[src/rtl/mac_accumulator.sv]
// mac_accumulator: sums COUNT successive 8-bit products taken over a
// valid/ready handshake into one dot-product result, then presents that
// result on a second valid/ready handshake. Saturating, sticky overflow flag.
//
// state | meaning
// ------+---------------------------------------------------------------
// IDLE  | waiting for start; result of the previous run still on out_acc
// ACCUM | taking products (in_ready=1) until COUNT have been accepted
// DONE  | result valid (out_valid=1), held until downstream takes it
module mac_accumulator #(
    parameter int COUNT = 4,
    parameter int ACC_W = 10
) (
    input  logic             clk,
    input  logic             rst,
    input  logic             start,
    input  logic [7:0]       in_prod,
    input  logic             in_valid,
    output logic             in_ready,
    output logic [ACC_W-1:0] out_acc,
    output logic             out_sat,
    output logic             out_valid,
    input  logic             out_ready,
    output logic             busy
);

    localparam int CNT_W = $clog2(COUNT) + 1;
    // Wide enough to hold acc + a full 8-bit product even when ACC_W < 8.
    localparam int SUM_W = ((ACC_W > 8) ? ACC_W : 8) + 1;
    localparam logic [CNT_W-1:0] LAST_CNT = CNT_W'(COUNT - 1);
    localparam logic [SUM_W-1:0] ACC_MAX  = SUM_W'({ACC_W{1'b1}});

    typedef enum logic [1:0] {
        IDLE  = 2'd0,
        ACCUM = 2'd1,
        DONE  = 2'd2
    } state_t;

    state_t             state;
    logic [ACC_W-1:0]   acc;
    logic [CNT_W-1:0]   cnt;
    logic               sat;

    logic               accept;
    logic [SUM_W-1:0]   sum_full;
    logic               ovf;
    logic [ACC_W-1:0]   acc_next;
    logic               sat_next;

    // Handshake outputs depend on state only, never on in_valid/out_ready.
    assign in_ready  = (state == ACCUM);
    assign out_valid = (state == DONE);
    assign busy      = (state != IDLE);

    // Next accumulator value with clamp-to-all-ones on overflow.
    always_comb begin
        accept   = in_valid && (state == ACCUM);
        sum_full = SUM_W'(acc) + SUM_W'(in_prod);
        ovf      = (sum_full > ACC_MAX);
        acc_next = ovf ? {ACC_W{1'b1}} : sum_full[ACC_W-1:0];
        sat_next = sat | ovf;
    end

    // Sequencer and datapath registers.
    always_ff @(posedge clk) begin
        if (rst) begin
            state   <= IDLE;
            acc     <= '0;
            cnt     <= '0;
            sat     <= 1'b0;
            out_acc <= '0;
            out_sat <= 1'b0;
        end else begin
            case (state)
                IDLE: begin
                    if (start) begin
                        state <= ACCUM;
                        acc   <= '0;
                        cnt   <= '0;
                        sat   <= 1'b0;
                    end
                end
                ACCUM: begin
                    if (accept) begin
                        acc <= acc_next;
                        sat <= sat_next;
                        cnt <= cnt + 1'b1;
                        if (cnt == LAST_CNT) begin
                            state   <= DONE;
                            out_acc <= acc_next;
                            out_sat <= sat_next;
                        end
                    end
                end
                DONE: begin
                    if (out_ready) begin
                        state <= IDLE;
                    end
                end
                default: state <= IDLE;
            endcase
        end
    end

endmodule

[config.mk]
export PLATFORM = ihp-sg13g2
export DESIGN_NAME = mac_accumulator
export DESIGN_NICKNAME = d
export VERILOG_FILES = /design/src/rtl/mac_accumulator.sv
export SDC_FILE = /design/constraint.sdc
export NUM_CORES = 1
export LEC_CHECK = 0
export BUFFER_PORTS_ARGS = -buffer_cell sg13g2_buf_2
export CAP_MARGIN = 0
export CORE_UTILIZATION = 53
export CTS_BUF_LIST = sg13g2_buf_8
export DETAILED_ROUTE_END_ITERATION = 7
export PLACE_DENSITY = 0.79
export SLEW_MARGIN = 30
export SYNTH_ARGS = -nofsm -noshare
export SYNTH_HDL_FRONTEND = slang
export SYNTH_SLANG_ARGS = --single-unit
[constraint.sdc]
create_clock -name clk -period 1.31 [get_ports clk]
set_input_delay 0.0655 -clock clk [delete_from_list [all_inputs] [get_ports clk]]
set_output_delay 0.0655 -clock clk [all_outputs]
set_load 0.03 [all_outputs]
; After elaboration in Yosys (flattened, before gate mapping)
; Cells that the tools add are included.
[totals]
regBits = 27
output_inout_bits = 14
input_bits = 13
[classes]
addsub = 2
order_cmp = 1
bitwise_logic = 1
reduce_logical = 7
n_eq_ne = 7
n_mux = 15
[op_table]
columns = cell, count
row1 = 10-bit 2-to-1 mux, 3
row2 = 10-bit case mux with 2 select lines, 1
row3 = 10-bit by 8-bit adder with 11-bit output, 1
row4 = "11-bit by 10-bit greater-than comparator with 1-bit output, second input constant", 1
row5 = 2-bit 2-to-1 mux, 4
row6 = 3-bit 2-to-1 mux, 2
row7 = "2-bit by 1-bit inequality test with 1-bit output, second input constant", 3
row8 = 2-bit case mux with 3 select lines, 1
row9 = 3-bit case mux with 2 select lines, 1
row10 = 3-bit AND reduction, 2
row11 = 4-bit AND reduction, 1
row12 = 2-bit nonzero test, 2
row13 = "3-bit by 1-bit adder with 3-bit output, second input constant", 1
row14 = "3-bit by 2-bit == test with 1-bit output, second input constant", 1
row15 = "2-bit by 1-bit == test with 1-bit output, second input constant", 1
row16 = "2-bit == test, second input constant", 1
row17 = 2-bit zero test, 1
row18 = 1-bit 2-to-1 mux, 2
row19 = "2-bit inequality test, second input constant", 1
row20 = 1-bit case mux with 2 select lines, 1
row21 = 1-bit logical AND, 1
row22 = 1-bit bitwise OR, 1

; Longest topological paths before layout
; Gate-level depths: netlist of run 1.
[depth]
depth_word = 5
depth_mapped = 9
depth_no_buf = 7

; Least setup slack after synthesis of run 1
; Ideal clock, no wire load.
[synth_timing]
kind = reg-to-reg
start = register state[0]
end = register out_acc[7]
required_ps = 1180
setup_ps = 130
t_arrival_ps = 1288
stages_incl_launch_ff = 9
path_slack_ps = -108
n_path_buf = 3
cell_sequence = dfrbpq_1 -> nor2b_1 -> and2_1 -> buf_4 -> and2_1 -> buf_1 -> buf_1 -> nor2_1 -> nor3_1
[synth_via]
elab_chain_cells = 3
[synth_lines]
columns = element, line_no
row1 = "start, declared", 39  ; state_t state;
row2 = "start signal, assigned", 67  ; state <= IDLE;
row3 = "start signal, assigned", 77  ; state <= ACCUM;
row4 = "start signal, assigned", 89  ; state <= DONE;
row5 = 2-bit by 1-bit == test with 1-bit output *, -
row6 = via in_ready, 19  ; output logic in_ready,
row7 = 1-bit logical AND, 57  ; accept = in_valid && (state == ACCUM);
row8 = 3-bit AND reduction (no source line) *, -
row9 = "end signal, assigned", 90  ; out_acc <= acc_next;
row10 = "end, declared", 20  ; output logic [ACC_W-1:0] out_acc,
; Mark *: on every way through the listed nets, which the timed path passes. The rest lies on a longest branch.
; A chain may end at the register's enable or synchronous reset.

; Final worst setup path of run 1
[layout_timing]
start = register acc[1]
end = register acc[5]
[layout_via]
elab_chain_cells = 5
[layout_lines]
columns = element, line_no
row1 = "start, declared", 40  ; logic [ACC_W-1:0] acc;
row2 = "start signal, assigned", 85  ; acc <= acc_next;
row3 = 10-bit by 8-bit adder with 11-bit output *, 58  ; sum_full = SUM_W'(acc) + SUM_W'(in_prod);
row4 = 11-bit by 10-bit greater-than comparator with 1-bit output, 59  ; ovf = (sum_full > ACC_MAX);
row5 = 10-bit 2-to-1 mux *, 60  ; acc_next = ovf ? {ACC_W{1'b1}} : sum_full[ACC_W-1:0];
row6 = 10-bit 2-to-1 mux *, 84  ; if (accept) begin
row7 = 10-bit case mux with 2 select lines *, 74  ; case (state)
; Mark *: on every way between the ends. The rest lies on a longest branch, timed or not. The select of a mux whose other input is x is not followed.

==> metrics, run 1 <==
MaxCap Viol Count 0; critical path fanouts, max 4; total CTS buffers 5; Diodes inserted 0; sequential share of power 63.8%; pwr dens 481 mW/mm^2; Die Ht 110 um; DRT iter0 DRCs 106; Syn Inst Count 207; register area share after synthesis 44.3%; share of the synthesized area in the top cell type 44.3%; Post-Syn Area 0.00299 sq mm; H-Tree Depth 2; largest net degree at the start of global routing 9; Metal4 routed WL 42 um; Tot Pwr 1.79 mW; largest area contributor in the netlist dfrbpq_1; first-pass GRT wire length 8710 um; Avg Inst Size Synth 14.4 sq um; logic gate share of total power 10.1%; peak supply drop 0.00471 V; Max Clock Freq 0.734 GHz; drt drc 0; Int Power 1.49 mW; most frequent cells in the layout buf_2 (33), o21ai_1 (27), tiehi (27); Final min period 1360 ps; Required @ worst endpoint 1330 ps; number of tapcells 0; placed cells 267; top_reg_cell synth dfrbpq_1; vias in the first global route 1551; final core utilization 69.7%; first-pass iteration count of the detailed router 4; via density per instance 5.36; WP data arrival 1390 ps; Slew headroom 91.3%; Die ar. 0.0121 sq mm; Slew Limit Fails 0; Setup CP Type reg2reg; gpl congestion 0.464; P_leak 118 nW; library cells used by synthesis 28; clock latency on the worst-skew pair 150 ps; Metal3 wire len 2230 um; Buffers on Ports 26; #FFs+latches synth 27; Fin. Hold Viols 0; post-route setup TNS -219 ps; grt total ovfl 0; crit path launch type flop; failing checks setup timing; pins over their fanout limit 0; core area 0.00534 sq mm; CTS max path bufs 2; final hold slack 103 ps; commonest non-fill, non-tap cell in the layout buf_2; Antenna Nets Post-Route 0; # hold bufs at CTS 0; num ports 27; post-detailed-route wirelength per cell 19.0 um; Synth warnings 1; crit share post-route 104%; DRT Metal2 WL 3020 um; Worst Setup End Kind flop; clock share of power 26.1%; Initial Utilization 55.9%; PnR worst setup slack -52.4 ps; placed wire-length estimate 4170 um; Synth-to-Final Area Change 24.8%; CTS tree built; Hold/Removal Path Class in2reg; Root Driver buf_8; GR Util All Layers 6.42%; Cell Count, Final, Fillers Out 278; Slew @ Worst Pin 219 ps; nets 292; Clock Skew 2.05 ps; status finished, violations left; final WL 5290 um; clock sink count 27; Sw Ratio 16.8%; Die W 110 um; sw power 0.302 mW; Clock transition at path regs 30 ps; Setup violations, final 9; Cell Rows 19; share of layout cells above drive strength 1 21.6%; RSZ-0062 raised after global routing yes; synth top area cells dfrbpq_1 (44%), o21ai_1 (8.2%), nor2_1 (6.8%), a21oi_1 (5.8%), nand2_1 (4.6%); initial antenna violation count 0; vias 1491
## worst max-delay path: stages, from the launching register on
cell      delay, ps
dfrbpq_2        180
or2_2           130
a221oi_1        210
o21ai_1         140
nand4_1          70
buf_2           100
a21oi_2         110
buf_8           110
o21ai_1         110
a21oi_1          80
## cell usage after synthesis, drive strengths merged (5+ instances only)
cell type / number
nor3: 12
buf: 9
o21ai: 27
a21oi: 21
nor2b: 6
xnor2: 7
nand2: 19
dfrbpq: 27
nor2: 28
and2: 11
nand3: 5
## routing by layer
metal / track usage, % / vias up / share of wire, %
Metal1: - / 859 / -
Metal2: 16.5 / 620 / 57
Metal3: 10.0 / 12 / 42
Metal4: 0 / 0 / 0.79
Metal5: 0 / - / 0
## logic make-up after synthesis
kind of cell | share of synthesized area [%]
compound gates | 18.2
xor+xnor | 4.37
other cells | 0.243
flops | 44.3
buf+inv | 3.71
simple gates | 29.2
## sequential cells by signal, summed over array words and instances, names as in the netlist
register  cells
out_sat       1
cnt           3
sat           1
acc          10
out_acc      10
state         2
## layout make-up
| type | instances | area, sq um |
|---|---|---|
| fillers | 280 | 1620 |
| clock inverters | 1 | 5.44 |
| multi-input cells | 166 | 1620 |
| clock buffers | 5 | 118 |
| tie cells | 27 | 196 |
| flip-flops and latches | 27 | 1330 |
| inverters | 4 | 21.8 |
| repair buffers | 48 | 441 |
## power groups by stage
stage / combinational (mW) / sequential, mW / clock, mW
after floorplan: 0.115 / 1.15 / 0
after global placement: 0.166 / 1.15 / 0
after detailed placement: 0.167 / 1.15 / 0
after CTS: 0.169 / 1.14 / 0.479
after global routing: 0.204 / 1.14 / 0.512
final: 0.181 / 1.14 / 0.469
## through the flow
stage / area, sq um / setup slack [ps]
after global routing: 3730 / -134
final: 3730 / -52.4
after floorplan: 3180 / 3.84
after global placement: 3470 / 11.3
after CTS: 3610 / 0.907
after detailed placement: 3470 / -18.0
## timing repair
| item | 4_1_cts | 5_1_grt |
|---|---|---|
| endpoints found under the hold margin | 0 | 0 |
| setup buffers | 2 | 5 |
| gates resized for setup | 1 | 15 |
| gates cloned | 0 | 0 |
| pin swaps | 1 | 21 |
| setup endpoints to repair | 4 | 22 |
## final timing paths
path | start | to | slack [ps] | depth (start not counted)
worst max-delay path | acc[1]$_SDFFE_PP0P_ | acc[5]$_SDFFE_PP0P_ | -50 | 9
worst min-delay path | rst | acc[4]$_SDFFE_PP0P_ | 100 | 2
worst max register to register | acc[1]$_SDFFE_PP0P_ | acc[5]$_SDFFE_PP0P_ | -50 | 9
worst min register to register | out_acc[8]$_SDFFE_PP0P_ | out_acc[8]$_SDFFE_PP0P_ | 300 | 2
(Power assumes the default switching activity.)
==> run 2: changes to the inputs <==
Settings changed: REMOVE_ABC_BUFFERS from default to 1.
==> metrics, run 2 (synthesis gave the netlist of run 1 again) <==
Register Area 0.00132 sq mm; grt total ovfl 0; drt drc 0; Cell Count, Final, Fillers Out 280; largest net degree at the start of global routing 9; core area 0.00534 sq mm; crit path cell chain or2_2, a221oi_1, o21ai_1, buf_2, nand4_1, nand4_1, nor4_2, nor3_1; final instance area 0.00371 sq mm; Clock transition at path regs 30 ps; Slew @ Worst Pin 217 ps; GR Util All Layers 6.41%; CP max stage cell a221oi_1; MaxCap Viol Count 0; peak supply drop 0.00572 V; vias 1581; Hold/Removal Path Class in2reg; share of layout cells above drive strength 1 18.9%; Slew headroom 91.3%; Setup violations, final 0; DRT iter0 DRCs 96; Die ar. 0.0121 sq mm; CTS max path bufs 2; final core utilization 69.4%; RSZ-0062 raised after global routing yes; initial antenna violation count 0; first-pass iteration count of the detailed router 4; Fin. Hold Viols 0; total CTS buffers 5; P_leak 120 nW; Initial Utilization 55.9%; vias in the first global route 1517; first-pass GRT wire length 8870 um; slowest cell delay on critical path 200 ps; placed wire-length estimate 4330 um; number of tapcells 0; CP delay by family, top simple AND/OR/NAND/NOR gates; fillers 274; Root Driver buf_8; Die Ht 110 um; most frequent cells in the layout buf_2 (32), o21ai_1 (27), nor2_1 (27), tiehi (27), dfrbpq_1 (26); pwr dens 486 mW/mm^2; crit share post-route 99.5%; Die W 110 um; Required @ worst endpoint 1340 ps; clock latency on the worst-skew pair 140 ps; Max Clock Freq 0.767 GHz; critical path fanouts, max 5; gpl congestion 0.455; CTS tree built; Synth-to-Final Area Change 24.2%; Slew Limit Fails 0; footprint of the multi-input gates 0.00160 sq mm; Setup CP Type reg2reg; post-detailed-route wirelength per cell 19.6 um; final WL 5490 um; Worst Setup End Kind flop; pins over their fanout limit 0; Placed Area 0.00348 sq mm; nets 294; Buffers on Ports 26; via density per instance 5.65; Diodes inserted 0; H-Tree Depth 2; Buf+Inv Stages, Crit Path 1; Top Registers acc: 10 flops, out_acc: 10 flops, cnt: 3 flops; WP data arrival 1330 ps; Antenna Nets Post-Route 0; r2r setup slk 7 ps; commonest non-fill, non-tap cell in the layout buf_2; Final min period 1300 ps; clock sink count 27; CP dominant cell by count nand4_1; Clock Skew 3.17 ps; num ports 27; # hold bufs at CTS 0; placed cells 269; crit path launch type flop; status finished clean; Cell Rows 19
-- run 2: cell count changes in the layout (fill, tap and decap cells not counted), sizes merged --
cell and change:
buf +2
-- run 2: final timing paths --
| path | start | endpoint | depth (start not counted) |
|---|---|---|---|
| worst min-delay path | rst | cnt[1]$_SDFFE_PP0P_ | 2 |
| worst max-delay path | acc[1]$_SDFFE_PP0P_ | out_acc[7]$_SDFFE_PP0P_ | 8 |
| worst min register to register | state[1]$_SDFFE_PP0P_ | state[0]$_SDFFE_PP0P_ | 1 |
| worst max register to register | acc[1]$_SDFFE_PP0P_ | out_acc[7]$_SDFFE_PP0P_ | 8 |
-- run 2: routing by layer --
metal | track usage (%) | wire length, um | up-vias
Metal1 | - | - | 857
Metal2 | 17.2 | 3070 | 685
Metal3 | 9.41 | 2270 | 39
Metal4 | 0 | 145 | 0
Metal5 | 0 | 0 | -
-- run 2: timing repair --
| action | 4_1_cts | 5_1_grt |
|---|---|---|
| resized for setup | 0 | 13 |
| endpoints found under the setup margin | 2 | 22 |
| pin swaps | 1 | 10 |
| setup buffers | 1 | 4 |
| endpoints found under the hold margin | 0 | 0 |
| cloned | 0 | 0 |
-- run 2: worst reg2reg max path, delay by kind of cell, from the launching register on --
family          cells  stage delay (ps)
flops               1              190
buf+inv             1              110
compound gates      2              320
simple gates        5              580
-- run 2: final cells by class --
type	count	share of cell area (%)
clock buffers	5	3.18
multi-input cells	166	43.1
clock inverters	1	0.147
repair buffers	50	12.0
flip-flops and latches	27	35.7
tie cells	27	5.28
inverters	4	0.587
-- run 2: metrics by stage --
| stage | setup WS [ps] | setup TNS, ps | power (mW) | hold WS, ps |
|---|---|---|---|---|
| finish | 6.65 | 0 | 1.80 | 108 |
| global route | -92.4 | -1310 | 1.86 | 124 |
| CTS | -8.37 | -11.2 | 1.80 | 109 |
| detailed placement | -5.89 | -5.89 | 1.32 | 265 |
| global placement | 32.6 | 0 | 1.32 | 258 |
| floorplan | -95.1 | -1090 | 1.26 | 118 |
-- run 2: where the power goes --
group	total [mW]	switching, mW	internal [mW]
Sequential	1.14	0.00866	1.13
Combinational	0.176	0.106	0.0699
Clock	0.484	0.199	0.284
Total	1.80	0.314	1.49
==> run 3: changes to the inputs <==
Settings changed: ABC_AREA from default to 1, CORE_UTILIZATION 53 to 52, PLACE_DENSITY 0.79 to 0.78.
==> metrics, run 3 <==
P_leak 128 nW; Worst Setup End Kind flop; most frequent cell after synthesis nand2_1; Slew headroom 91.3%; number of tapcells 0; Avg Inst Size Synth 14.3 sq um; critical path fanouts, max 3; drt drc 0; initial antenna violation count 0; sequential share of power 63.6%; vias 1351; via density per instance 4.91; pins over their fanout limit 0; gpl congestion 0.494; Int Power 1.49 mW; status finished, violations left; crit share post-route 103%; crit path launch type flop; post-detailed-route wirelength per cell 18.6 um; synth cell count leaders nand2_1 (37), dfrbpq_1 (27), nor2_1 (24); top_reg_cell synth dfrbpq_1; commonest non-fill, non-tap cell in the layout nand2_1; # hold bufs at CTS 0; nets 289; Antenna Nets Post-Route 0; largest area contributor in the netlist dfrbpq_1; Slew Limit Fails 0; placed wire-length estimate 3980 um; Initial Utilization 53.9%; RSZ-0062 raised after global routing yes; Fin. Hold Viols 0; final hold slack 64.1 ps; Die Ht 109 um; Metal4 routed WL 120 um; clock share of power 26.9%; register area share after synthesis 46.2%; share of layout cells above drive strength 1 29.8%; total CTS buffers 5; synth top area cells dfrbpq_1 (46%), nand2_1 (9.4%), nand2_2 (6.8%), nor2_1 (6.1%), o21ai_1 (5.4%); first-pass GRT wire length 8190 um; CTS tree built; Clock transition at path regs 30 ps; Post-Syn Area 0.00286 sq mm; grt total ovfl 0; DRT iter0 DRCs 78; Tot Pwr 1.80 mW; GR Util All Layers 6.09%; Cell Rows 19; core area 0.00531 sq mm; Final min period 1360 ps; #FFs+latches synth 27; Setup violations, final 15; Slew @ Worst Pin 218 ps; most frequent cells in the layout nand2_1 (32), buf_2 (31), tiehi (27); failing checks setup timing; sw power 0.313 mW; Hold/Removal Path Class in2reg; pwr dens 503 mW/mm^2; PnR worst setup slack -45.8 ps; DRT Metal2 WL 2810 um; library cells used by synthesis 24; Syn Inst Count 200; Buffers on Ports 26; num ports 27; Die ar. 0.0119 sq mm; Max Clock Freq 0.738 GHz; Placed Area 0.00338 sq mm; Place WS -16.8 ps; Root Driver buf_8; clock sink count 27; Top Registers acc: 10 flops, out_acc: 10 flops, cnt: 3 flops; Die W 109 um; final WL 5110 um; clock latency on the worst-skew pair 140 ps; Required @ worst endpoint 1340 ps; largest net degree at the start of global routing 9; Setup CP Type reg2reg; WP data arrival 1380 ps; CTS max path bufs 2; Metal3 wire len 2170 um; final instance area 0.00358 sq mm; MaxCap Viol Count 0; vias in the first global route 1440; share of the synthesized area in the top cell type 46.2%; Synth-to-Final Area Change 25.2%; Synth warnings 1; H-Tree Depth 2; Diodes inserted 0; first-pass iteration count of the detailed router 4; peak supply drop 0.00379 V; Clock Skew 2.85 ps; Sw Ratio 17.4%; logic gate share of total power 9.6%
-- run 3: cell types whose count changed after synthesis, moves of 5 or more --
cell / previous run / this run
nand2_2: 0 / 18
nor3_1: 12 / 1
o21ai_1: 27 / 17
a21oi_2: 2 / 9
nand2_1: 19 / 37
inv_1: 4 / 17
and2_1: 11 / 1
nor2b_1: 6 / 1
a21oi_1: 19 / 9
-- run 3: path summary, 6_finish.rpt --
check | start | end | slack [ps] | cells past startpoint
worst min-delay path | rst | state[1]$_SDFFE_PP0P_ | 60 | 2
worst max register to register | acc[1]$_SDFFE_PP0P_ | acc[9]$_SDFFE_PP0P_ | -50 | 12
worst min register to register | cnt[1]$_SDFFE_PP0P_ | cnt[1]$_SDFFE_PP0P_ | 290 | 2
worst max-delay path | acc[1]$_SDFFE_PP0P_ | acc[9]$_SDFFE_PP0P_ | -50 | 12
-- run 3: timing repair --
action	in CTS	in global routing
gates resized for setup	2	12
pin swaps	1	6
setup buffers	1	4
endpoints found under the setup margin	14	24
-- run 3: cell type report --
type,count,area (sq um)
fillers,269,1730
multi-input cells,148,1420
flip-flops and latches,27,1330
repair buffers,50,426
tie cells,27,196
clock buffers,5,118
inverters,17,94.3
clock inverters,1,5.44
-- run 3: stage by stage --
stage | utilization (%) | std cells | TNS (ps)
floorplan | - | 219 | -9260
global placement | 63.6 | 264 | 0
detailed placement | 63.6 | 264 | -95.4
CTS | 66.2 | 271 | -78.8
global route | 67.5 | 275 | -2740
finish | 67.5 | 275 | -314
-- run 3: worst max-delay path: stages (launching register included) --
cell and delay, ps:
dfrbpq_2 200, nor2_2 50, o21ai_1 130, nand2_2 70, nand3_1 60, nand3_1 110
nand2b_2 50, nand3_1 120, nand2b_2 60, buf_1 70, nand3_1 130, nand2_2 80
and3_1 110
-- run 3: cell families after synthesis --
group	synth area share (%)
simple gates	31.3
compound gates	12.8
flops	46.2
buf+inv	5.33
xor+xnor	4.06
other cells	0.254
-- run 3: routing by layer --
| metal | vias to the layer above | track usage (%) | share of wire [%] |
|---|---|---|---|
| Metal3 | 20 | 9.63 | 43 |
| Metal4 | 0 | 0 | 2.3 |
| Metal1 | 777 | - | - |
| Metal2 | 554 | 15.5 | 55 |
| Metal5 | - | 0 | 0 |
-- run 3: power by group through the flow --
stage | Clock [mW] | Combinational, mW | Sequential, mW
final | 0.484 | 0.172 | 1.14
after global routing | 0.520 | 0.192 | 1.14
after CTS | 0.495 | 0.164 | 1.14
after detailed placement | 0 | 0.163 | 1.15
after global placement | 0 | 0.160 | 1.15
after floorplan | 0 | 0.110 | 1.15
